**src/rtl/sysid_checker_timer.sv**
```systemverilog
// sysid_checker_timer: saturating stall counter for one Avalon read.
//   clock, reset - clock and synchronous active-high reset
//   clear        - restart counting from zero (read state entry)
//   inc          - this cycle is a stall cycle
//   expired      - this stall cycle is the TIMEOUT_CYCLES-th one of the read
module sysid_checker_timer #(
   parameter int unsigned TIMEOUT_CYCLES = 16
) (
   input  logic clock,
   input  logic reset,
   input  logic clear,
   input  logic inc,
   output logic expired
);

   localparam int unsigned CntW = $clog2(TIMEOUT_CYCLES + 1);
   localparam logic [CntW-1:0] Limit = CntW'(TIMEOUT_CYCLES);

   logic [CntW-1:0] count_q;

   // Flag on the stall that brings the count to the limit, so the read strobe
   // is gone in the very next cycle.
   assign expired = inc && (count_q >= Limit - 1'b1);

   always_ff @(posedge clock) begin
      if (reset) begin
         count_q <= '0;
      end else if (clear) begin
         count_q <= '0;
      end else if (inc && (count_q != Limit)) begin
         count_q <= count_q + 1'b1;
      end
   end

endmodule

```
**config.mk**
```make
export PLATFORM = ihp-sg13g2
export DESIGN_NAME = sysid_checker_timer
export DESIGN_NICKNAME = d
export VERILOG_FILES = /design/src/rtl/sysid_checker_timer.sv
export SDC_FILE = /design/constraint.sdc
export NUM_CORES = 1
export LEC_CHECK = 0
export BUFFER_PORTS_ARGS = -buffer_cell sg13g2_buf_4
export CORE_AREA = 22 22 85 88
export CTS_CLUSTER_SIZE = 4
export DETAILED_ROUTE_END_ITERATION = 6
export DIE_AREA = 0 0 107 110
export PLACE_DENSITY = 0.3
export REMOVE_ABC_BUFFERS = 1
export SLEW_MARGIN = 20
export SYNTH_ARGS = -nofsm -noshare
export SYNTH_HDL_FRONTEND = slang
export SYNTH_SLANG_ARGS = --single-unit
```
**constraint.sdc**
```tcl
create_clock -name clock -period 0.8 [get_ports clock]
set_input_delay 0.04 -clock clock [delete_from_list [all_inputs] [get_ports clock]]
set_output_delay 0.04 -clock clock [all_outputs]
set_load 0.05 [all_outputs]
```
After elaboration in Yosys (flattened, before gate mapping) --
Cells that the tools add are included.
Storage, ports and cells: flip-flop bits (word level) 5, bits in latches 0, memory bits (writable) 0, memory bits (read-only) 0, input bits 4, output and inout bits 1, word-level logic and storage cells 7, memories 0
Operators by class: add/sub/neg operators 1, $mul 0, divide/modulo/power cells 0, $lt $le $gt $ge 1, equal/unequal tests 1, shift operators 0, muxes and demuxes 0, bitwise gates (word level) 0, reduce and logical (&&, ||, !) cells 3
Operators with widths (number):
- adder 5 x 1 -> 5 bit, second input constant | 1
- >= comparator 5 x 4 -> 1 bit, second input constant | 1
- != test 5 bit, second input constant | 1
- logical AND 1 bit | 2
- OR reduction 2 bit | 1

Longest topological paths before layout --
Gate-level depths: netlist (run 1).
depth in word-level cells 2, depth in mapped cells 4, depth with buffers taken out 3

Worst setup path after synthesis (run 1) --
No wires, ideal clock.
path kind register to register, from register count_q[1], to register count_q[4], library setup time 122 ps, arrival 610 ps, data required time 678 ps, slack 68 ps, cell stages (with the launch flop) 4, path buffers 0, clock period less this slack 732 ps, path through dfrbpq_1 -> nand4_1 -> nor2_2 -> mux2_1
On the way: longest elaborated chain between the ends 2, elaborated cells between the ends (all ways) 3, classes of those cells add/sub (1); eq/ne (1); reduce/logical (1)
RTL lines:
- start, declared | line 19 | logic [CntW-1:0] count_q;
- start signal, assigned | line 31 | count_q <= count_q + 1'b1;
- parallel branches: the longest is 2 deep, another holds adder 5 x 1 -> 5 bit
Several ways; the timed one is not identified. A chain may end at the register's enable or synchronous reset.

Worst setup path after layout (run 1) --
from register count_q[1], to output port expired
On the way: longest elaborated chain between the ends 2
RTL lines:
- >= comparator 5 x 4 -> 1 bit | line 23 | assign expired = inc && (count_q >= Limit - 1'b1);
- logical AND 1 bit | line 23
- end, declared | line 13 | output logic expired
No other way between the ends.

==> results of run 1 <==
layer usage:
layer   vias up  GRT usage, %  part of all wire [%]
Metal1      127             -                     -
Metal2       88          2.66                    43
Metal3        3          2.23                    55
Metal4        0             0                   1.3
Metal5        -             0                     0
worst max-delay path: cells and delay by family, from the launching register on:
kind	cells	cell delay [ps]
AOI/OAI and AO/OA	1	100
DFF	1	190
buffers and inverters	1	90
and+or+nand+nor	2	260
synth_stat cells:
library cell,number,share of area (%)
or2_1,2,3.8
xor2_1,2,6.0
nand3_1,1,1.9
nand4_1,1,2.3
nor2_1,5,7.5
mux2_1,1,3.8
nand2b_1,2,3.8
dfrbpq_1,5,51
nand2_1,1,1.5
nor2b_1,1,1.9
a21o_1,1,2.6
nor2_2,1,2.3
inv_1,2,2.3
xnor2_1,1,3.0
a21oi_1,1,1.9
o21ai_1,1,1.9
tiehi,1,1.5
buf_1,1,1.5
where the power goes:
part / switching [mW] / internal (mW)
clock: 0.0697 / 0.0774
sequential: 0.000919 / 0.341
combinational: 0.0123 / 0.0132
how the worst max path moves through the flow:
stage | from | endpoint | slack, ps | cells after the start
global placement | count_q[1] | count_q[4] | 30 | 3
detailed placement | count_q[1] | count_q[4] | 60 | 3
global route | count_q[1] | expired | -140 | 4
finish | count_q[1] | expired | -30 | 4
CTS | count_q[0] | expired | -60 | 4
floorplan | count_q[1] | count_q[4] | 70 | 3
stage by stage:
stage               TNS (ps)  power (mW)
global placement           0       0.372
detailed placement         0       0.371
finish                 -26.8       0.515
global route            -222       0.538
CTS                     -120       0.522
floorplan                  0       0.357
kinds of logic (layout without fill, tap and decap cells):
family                 count (synthesis)  after routing  share of synthesized area, %
AND/OR/NAND/NOR                       14             14                          24.8
AO/OA/AOI/OAI                          3              3                          6.39
XOR/XNOR                               3              3                          9.02
flip-flops                             5              5                          50.8
buffers and inverters                  3             16                          3.76
multiplexers                           1              1                          3.76
other                                  1              5                          1.50
area by class of cell:
type                       instances  area, um^2
sequential                         5         247
fill                             316        3390
tie                                5        36.3
clock buffer                       3        27.2
clock inverter                     1        5.44
inverter                           2        10.9
timing repair buffer              10         111
multi-input combinational         21         212
repair_timing:
| action | in CTS | in global routing |
|---|---|---|
| endpoints found under the setup margin | 1 | 3 |
| setup buffers | 3 | 0 |
| pin swaps | 2 | 2 |
| gates resized for setup | 1 | 1 |
==> summary.md, run 1 <==
| Metric | Value |
|---|---|
| Syn_area_per_cell | 16.1 um^2 |
| Cell Area, Synth | 483 um^2 |
| Post-route ant nets | 0 |
| DR pass1 iterations | 2 |
| R2R Path Start | count_q[1] |
| Max clock buf depth | 2 |
| Max-slew headroom at the worst pin | 93.8% |
| Die height | 110 um |
| Yosys warning count | 1 |
| Wire length on Metal2 | 359 um |
| F_max | 1210 MHz |
| Hold Fails Final Rpt | 0 |
| Initial core utilization | 11.9% |
| DR WL Metal4 | 11 um |
| DRC violations left | 0 |
| Via density | 4.64 |
| Crit path time final | 827 ps |
| Die ar. | 11800 um^2 |
| Core area | 4040 um^2 |
| All-Layer GR Usage | 1.21% |
| Post-synth cell types | 18 |
| Cells after synthesis | 30 |
| Max-fanout violation count | 0 |
| Critical Path Start Type | flop |
| Pwr dens | 793 nW/um^2 |
| Crit. End Element | primary output |
| Diode count | 0 |
| Crit-path max FO | 2 |
| Register-to-Register Path Depth | 4 |
| Post-synthesis sequential area ratio | 50.8% |
| Row cnt | 17 |
| Crit path kind | flop to primary output |
| DP Cell Count | 42 |
| Number of global-route vias before repair | 242 |
| CP Data Arrival Time | 790 ps |
| WP data required | 760 ps |
| Fin worst setup slack | -26.8 ps |
| Min Hold Slack | 185 ps |
| Wire per inst | 17.6 um |
| Setup violators final | 1 |
| Tap cells | 0 |
| Biggest regs | count_q x5 |
| RSZ-0062 raised after global routing | yes |
| Routability cong. | 0.482 |
| R2R Setup Slk | 10 ps |
| Tightest Pin Transition | 156 ps |
| Final net count | 52 |
| CTS Hold Buffers Added | 0 |
| Leak | 211 nW |
| Flip-flop and latch count after synthesis | 5 |
| Placed inst area | 599 um^2 |
| Hold Crit Depth | 3 |
| Fin util | 16.1% |
| Commonest non-fill, non-tap cell in the layout | buf_1 |
| TritonCTS clock tree | built |
| Place WS | 55.8 ps |
| Die Span X | 107 um |
| Root Driver | buf_2 |
| Drt initial violations | 6 |
| Layout cell share with drive strength beyond 1 | 19.1% |
| Hold crit path type | primary input to flop |
| WHS Endpoint | count_q[3] |
| FF-to-FF End | count_q[4] |
| First-pass GRT wire length | 1400 um |
| Fin. max-slew vios | 0 |
| Most flops, register | count_q |
| Final Skew | 2.47 ps |
| Max stage delay on crit path | 190 ps |
| Final cell count without fillers | 47 |
| Later-pin clock latency in the skew report | 150 ps |
| Design Area, Final | 650 um^2 |
| Clock sinks | 5 |
| Top-Level Pins | 5 |
| Clock Pin Slew Worst Setup and Hold Paths | 40 ps |
| Min-delay src | clear |
| Metal3 Wirelength | 457 um |
| Outcome | finished, violations left |
| Via Count | 218 |
| Maximum vdd drop | 3.90 mV |
| Global-route congestion overflow total | 0 |
| Worst path cell trace | nand4_1, nor2_2, a21o_1, buf_8 |
| Period Utilization, post-route | 103% |
| Port Buffer Count | 4 |
| Maxcap violations | 0 |
| Num CTS Buffers | 3 |
| Most frequent cells in the layout | 6 x buf_1, 5 x nor2_1, 5 x tiehi |
| Post-Route WL | 828 um |
| Max reg flops | 5 |
| Max H-tree Level | 1 |
| Failing checks | setup timing |
| Largest net degree at the start of global routing | 7 |
| Initial antenna violation count | 0 |
| Critical-path top delay cell | dfrbpq_2 |
| Syn-to-layout area delta | 34.6% |
(Power assumes the default switching activity.)
==> run 2, diff against run 1 <==
==> constraint.sdc (replaced) <==
create_clock -name clock -period 0.8 [get_ports clock]
set_input_delay 0.08 -clock clock [delete_from_list [all_inputs] [get_ports clock]]
set_output_delay 0.08 -clock clock [all_outputs]
set_load 0.05 [all_outputs]
==> run 2 against run 1 <==
Against the previous run: the run still ends with setup timing unresolved; global-route usage stayed put; sequential share of layout area is 0.17 points lower; maximum frequency is 4.7% lower; hold slack better by 39 ps; clock skew hardly changed; final area is 0.28% lower; via count is 8.7% lower; largest power group unchanged.
==> summary.md, run 2 (synthesized netlist as in run 1, its figures left out) <==
| Metric | Value |
|---|---|
| Outcome | finished, violations left (unchanged) |
| Failing checks | setup timing (unchanged) |
| F_max | 1150 MHz (was 1210 MHz) |
| Post-route ant nets | 0 (unchanged) |
| Global-route congestion overflow total | 0 (unchanged) |
| Wire per inst | 17.5 um (was 17.6 um) |
| Drt initial violations | 5 (was 6) |
| Switch Pwr | 0.0762 mW (was 0.0830 mW) |
| Max stage delay on crit path | 190 ps (about the same) |
| Placed inst area | 599 um^2 (unchanged) |
| Hold Crit Depth | 3 (unchanged) |
| Final net count | 52 (unchanged) |
| Fin util | 16.0% (was 16.1%) |
| Via density | 4.23 (was 4.64) |
| Diode count | 0 (unchanged) |
| Clock sinks | 5 (unchanged) |
| Hold Fails Final Rpt | 0 (unchanged) |
| Design Area, Final | 648 um^2 (was 650 um^2) |
| Worst path cell trace | nand4_1, nor2_2, a21o_1, buf_8 (unchanged) |
| Register-to-Register Path Depth | 4 (unchanged) |
| Min-delay src | clear (unchanged) |
| Leak | 210 nW (was 211 nW) |
| Critical-path top delay cell | dfrbpq_1 (was dfrbpq_2) |
| All-Layer GR Usage | 1.21% (unchanged) |
| Gate power share | 5.0% (about the same) |
| Die ar. | 11800 um^2 (unchanged) |
| Tightest Pin Transition | 150 ps (was 156 ps) |
| Initial core utilization | 11.9% (unchanged) |
| Top-Level Pins | 5 (unchanged) |
| Crit path time final | 867 ps (was 827 ps) |
| Hold crit path type | primary input to flop (unchanged) |
| Sw Share | 15.0% (was 16.1%) |
| Max clock buf depth | 2 (unchanged) |
| DR pass1 iterations | 2 (unchanged) |
| Syn-to-layout area delta | 34.2% (was 34.6%) |
| Die Span X | 107 um (unchanged) |
| Fin. max-slew vios | 0 (unchanged) |
| DRC violations left | 0 (unchanged) |
| Final Skew | 2.94 ps (was 2.47 ps) |
| Clock Pin Slew Worst Setup and Hold Paths | 40 ps (about the same) |
| RSZ-0062 raised after global routing | yes (unchanged) |
| FF-to-FF End | count_q[4] (unchanged) |
| Routability cong. | 0.483 (was 0.482) |
| Most flops, register | count_q (unchanged) |
| Layout cell share with drive strength beyond 1 | 17.0% (was 19.1%) |
| Port Buffer Count | 4 (unchanged) |
| Internal | 0.432 mW (about the same) |
| Core area | 4040 um^2 (unchanged) |
| Crit path kind | flop to primary output (unchanged) |
| Final cell count without fillers | 47 (unchanged) |
| Post-Route WL | 822 um (was 828 um) |
| TritonCTS clock tree | built (unchanged) |
| Initial antenna violation count | 0 (unchanged) |
| Commonest non-fill, non-tap cell in the layout | buf_1 (unchanged) |
| Max-fanout violation count | 0 (unchanged) |
| Top delay family on crit path | simple AND/OR/NAND/NOR gates (unchanged) |
| Maxcap violations | 0 (unchanged) |
| WP data required | 720 ps (was 760 ps) |
| Seq pwr share | 67.3% (was 66.4%) |
| WHS Endpoint | count_q[0] (was count_q[3]) |
| Max-slew headroom at the worst pin | 94.0% (was 93.8%) |
| Critical Path Start Type | flop (unchanged) |
| R2R Setup Slk | 10 ps (about the same) |
| Largest net degree at the start of global routing | 7 (unchanged) |
| Fin worst setup slack | -67.3 ps (was -26.8 ps) |
| Crit-path max FO | 2 (unchanged) |
| Root Driver | buf_2 (unchanged) |
| CP Data Arrival Time | 790 ps (about the same) |
| Buf+Inv Stages, Crit Path | 1 (unchanged) |
| Pwr dens | 784 nW/um^2 (was 793 nW/um^2) |
| Place WS | 47.4 ps (was 55.8 ps) |
| Later-pin clock latency in the skew report | 140 ps (was 150 ps) |
| Die height | 110 um (unchanged) |
| Row cnt | 17 (unchanged) |
| Number of global-route vias before repair | 237 (was 242) |
| Via Count | 199 (was 218) |
| First-pass GRT wire length | 1340 um (was 1400 um) |
| Tap cells | 0 (unchanged) |
| Period Utilization, post-route | 108% (was 103%) |
| Most frequent cells in the layout | 6 x buf_1, 5 x nor2_1, 5 x dfrbpq_1, 5 x tiehi (was 6 x buf_1, 5 x nor2_1, 5 x tiehi) |
| Clk network pwr share | 27.7% (was 28.6%) |
| Crit. End Element | primary output (unchanged) |
| Setup violators final | 1 (unchanged) |
| Min Hold Slack | 224 ps (was 185 ps) |
| Max H-tree Level | 1 (unchanged) |
| Max reg flops | 5 (unchanged) |
| DP Cell Count | 42 (unchanged) |
| R2R Path Start | count_q[0] (was count_q[1]) |
| Num CTS Buffers | 3 (unchanged) |
| Biggest regs | count_q x5 (unchanged) |
| Maximum vdd drop | 2.59 mV (was 3.90 mV) |
| Post-detail-place hpwl | 642 um |
-- run 2: cell count changes in the layout (fill, tap and decap cells not counted) --
cell,change
dfrbpq_1,+1
dfrbpq_2,-1
-- run 2: how the worst max path moves through the flow --
stage / startpoint / end / slack [ps] / cells after the start
2_1_floorplan: count_q[1] / expired / 60 / 3
3_3_place_gp: count_q[1] / expired / 40 / 4
3_5_place_dp: count_q[1] / expired / 50 / 4
4_1_cts: count_q[1] / expired / -90 / 4
5_1_grt: count_q[0] / expired / -150 / 4
6_report: count_q[0] / expired / -70 / 4
-- run 2: metal layers --
metal	GRT usage (%)	vias to the layer above	routed length, um
Metal3	2.39	0	449
Metal5	0	-	0
Metal2	2.45	73	373
Metal1	-	126	-
Metal4	0	0	0
-- run 2: repair_timing --
item / CTS / global route
resized for setup: 1 / 0
setup buffers: 2 / 1
hold buffers: 0 / 0
pin swaps: 2 / 2
cloned: 0 / 0
endpoints found under the setup margin: 1 / 2
-- run 2: power groups by stage --
stage | clock network [mW] | registers [mW] | logic [mW]
2_1_floorplan | 0 | 0.347 | 0.0107
3_3_place_gp | 0 | 0.346 | 0.0258
3_5_place_dp | 0 | 0.346 | 0.0256
4_1_cts | 0.149 | 0.342 | 0.0256
5_1_grt | 0.163 | 0.342 | 0.0282
6_report | 0.140 | 0.342 | 0.0254
-- run 2: stage by stage --
| step | power (mW) | setup TNS (ps) |
|---|---|---|
| 5_1_grt | 0.532 | -200 |
| 2_1_floorplan | 0.357 | 0 |
| 3_5_place_dp | 0.372 | 0 |
| 6_report | 0.508 | -67.3 |
| 4_1_cts | 0.516 | -158 |
| 3_3_place_gp | 0.372 | 0 |
-- run 2: final cells by class --
class                           instances  area [um^2]
Clock buffer                            3         27.2
Clock inverter                          1         5.44
Fill cell                             316         3390
Inverter                                2         10.9
Multi-Input combinational cell         21          212
Sequential cell                         5          245
Tie cell                                5         36.3
Timing Repair Buffer                   10          111
-- run 2: tightest hold or removal path: cells and delay by family --
kind | cells | cell delay [ps]
buffers and inverters | 1 | 60
and+or+nand+nor | 1 | 140
AOI/OAI and AO/OA | 1 | 50
==> run 3, diff against run 2 <==
==> constraint.sdc (replaced) <==
create_clock -name clock -period 1.05 [get_ports clock]
set_input_delay 0.105 -clock clock [delete_from_list [all_inputs] [get_ports clock]]
set_output_delay 0.105 -clock clock [all_outputs]
set_load 0.05 [all_outputs]
==> run 3 against run 2 <==
Against the previous run: the flow now finishes without violations; clock skew shrank 0.72 ps; final cell count shrank 8.5%; combinational power shrank 34%; hold slack lost 20 ps; worst setup slack gained 160 ps; first-iteration DRC count grew to 3.6 times the previous value; register-to-register slack gained 190 ps; critical endpoint unchanged; largest cell class unchanged.
==> summary.md, run 3 (synthesized netlist as in run 1, its figures left out) <==
| Metric | Value |
|---|---|
| WP data required | 940 ps (was 720 ps) |
| All-Layer GR Usage | 1.14% (was 1.21%) |
| Max-fanout violation count | 0 (unchanged) |
| Clock sinks | 5 (unchanged) |
| Sequential cell area | 245 um^2 (unchanged) |
| Wire per inst | 18.4 um (was 17.5 um) |
| Final cell count without fillers | 43 (was 47) |
| Power Total | 0.386 mW (was 0.508 mW) |
| Crit path time final | 960 ps |
| Leak | 214 nW (was 210 nW) |
| Later-pin clock latency in the skew report | 140 ps (about the same) |
| Crit path kind | flop to primary output (unchanged) |
| Pwr dens | 633 nW/um^2 (was 784 nW/um^2) |
| Port Buffer Count | 4 (unchanged) |
| Outcome | finished clean (was finished, violations left) |
| Post-detail-place hpwl | 620 um (was 642 um) |
| Core area | 4040 um^2 (unchanged) |
| Via Count | 189 (was 199) |
| Multi-input gate area | 212 um^2 (unchanged) |
| Setup violators final | 0 (was 1) |
| Hold crit path type | primary input to flop (unchanged) |
| Max H-tree Level | 1 (unchanged) |
| Fin. max-slew vios | 0 (unchanged) |
| Hold Fails Final Rpt | 0 (unchanged) |
| CP Data Arrival Time | 850 ps (was 790 ps) |
| Number of global-route vias before repair | 222 (was 237) |
| Routability cong. | 0.482 (was 0.483) |
| Drt initial violations | 18 (was 5) |
| First-pass GRT wire length | 1290 um (was 1340 um) |
| Top-Level Pins | 5 (unchanged) |
| Most flops, register | count_q (unchanged) |
| Maximum vdd drop | 2.06 mV (was 2.59 mV) |
| Max-slew headroom at the worst pin | 93.5% (was 94.0%) |
| Post-route ant nets | 0 (unchanged) |
| Tap cells | 0 (unchanged) |
| Row cnt | 17 (unchanged) |
| Num CTS Buffers | 3 (unchanged) |
| Critical Path Start Type | flop (unchanged) |
| Maxcap violations | 0 (unchanged) |
| Max clock buf depth | 2 (unchanged) |
| Layout cell share with drive strength beyond 1 | 18.6% (was 17.0%) |
| Final Skew | 2.22 ps (was 2.94 ps) |
| Largest net degree at the start of global routing | 7 (unchanged) |
| Syn-to-layout area delta | 26.3% (was 34.2%) |
| Biggest regs | count_q x5 (unchanged) |
| Crit. End Element | primary output (unchanged) |
| Root Driver | buf_2 (unchanged) |
| Die ar. | 11800 um^2 (unchanged) |
| Fillers | 316 (unchanged) |
| DRC violations left | 0 (unchanged) |
| Initial antenna violation count | 0 (unchanged) |
| Die height | 110 um (unchanged) |
| Final net count | 48 (was 52) |
| F_max | 1040 MHz |
| Tightest Pin Transition | 164 ps (was 150 ps) |
| Initial core utilization | 11.9% (unchanged) |
| Period Utilization, post-route | 91.4% |
| Diode count | 0 (unchanged) |
| DR pass1 iterations | 3 (was 2) |
| DP Cell Count | 37 (was 42) |
| Crit-path max FO | 5 (was 2) |
| Max reg flops | 5 (unchanged) |
| Setup TNS | 0 ps (was -67.3 ps) |
| TritonCTS clock tree | built (unchanged) |
| Global-route congestion overflow total | 0 (unchanged) |
| Most frequent cells in the layout | 5 x nor2_1, 5 x dfrbpq_1, 5 x tiehi (was 6 x buf_1, 5 x nor2_1, 5 x dfrbpq_1, 5 x tiehi) |
| Die Span X | 107 um (unchanged) |
| Clock Pin Slew Worst Setup and Hold Paths | 40 ps (about the same) |
| Post-Route WL | 792 um (was 822 um) |
| Via density | 4.40 (was 4.23) |
| Min Hold Slack | 204 ps (was 224 ps) |
## run 3: cell types whose count changed in the layout (fill, tap and decap cells not counted), sizes merged
cell	before	now
buf	13	9
## run 3: cell type report
| class | instances | area share (%) |
|---|---|---|
| sequential | 5 | 40.2 |
| clock inverter | 1 | 0.893 |
| tie | 5 | 5.95 |
| clock buffer | 3 | 4.46 |
| inverter | 2 | 1.79 |
| multi-input combinational | 21 | 34.8 |
| timing repair buffer | 6 | 11.9 |
## run 3: per-layer routing
metal   wire, um  GRT usage (%)
Metal2       360           2.17
Metal3       432           2.36
Metal4         0              0
Metal5         0              0
## run 3: repair_timing
item	CTS	global route
setup buffers	0	2
hold buffers	0	0
gates resized for setup	0	0
setup endpoints to repair	0	1
## run 3: stage by stage
| step | setup WS, ps | area [um^2] | util, % |
|---|---|---|---|
| after global routing | -3.59 | 610 | 15.1 |
| final | 90.5 | 610 | 15.1 |
| after global placement | 198 | 562 | 13.9 |
| after CTS | 26.5 | 595 | 14.7 |
| after detailed placement | 192 | 562 | 13.9 |
| after floorplan | 280 | 504 | - |
## run 3: final timing paths
check,from,to,slack [ps],depth (start not counted)
worst max register to register,count_q[0],count_q[4],200,4
worst min register to register,count_q[0],count_q[0],350,2
worst min-delay path,inc,count_q[0],200,3
worst max-delay path,count_q[0],expired,90,4
## run 3: worst max-delay path, cell delays in order (launching register included)
cell,delay [ps]
dfrbpq_1,220
nand4_1,180
nor2_2,100
a21o_1,90
buf_4,120
## run 3: report_power, final
part,internal (mW),switching (mW)
Clock,0.0589,0.0489
Sequential,0.260,0.00159
Combinational,0.00886,0.00785
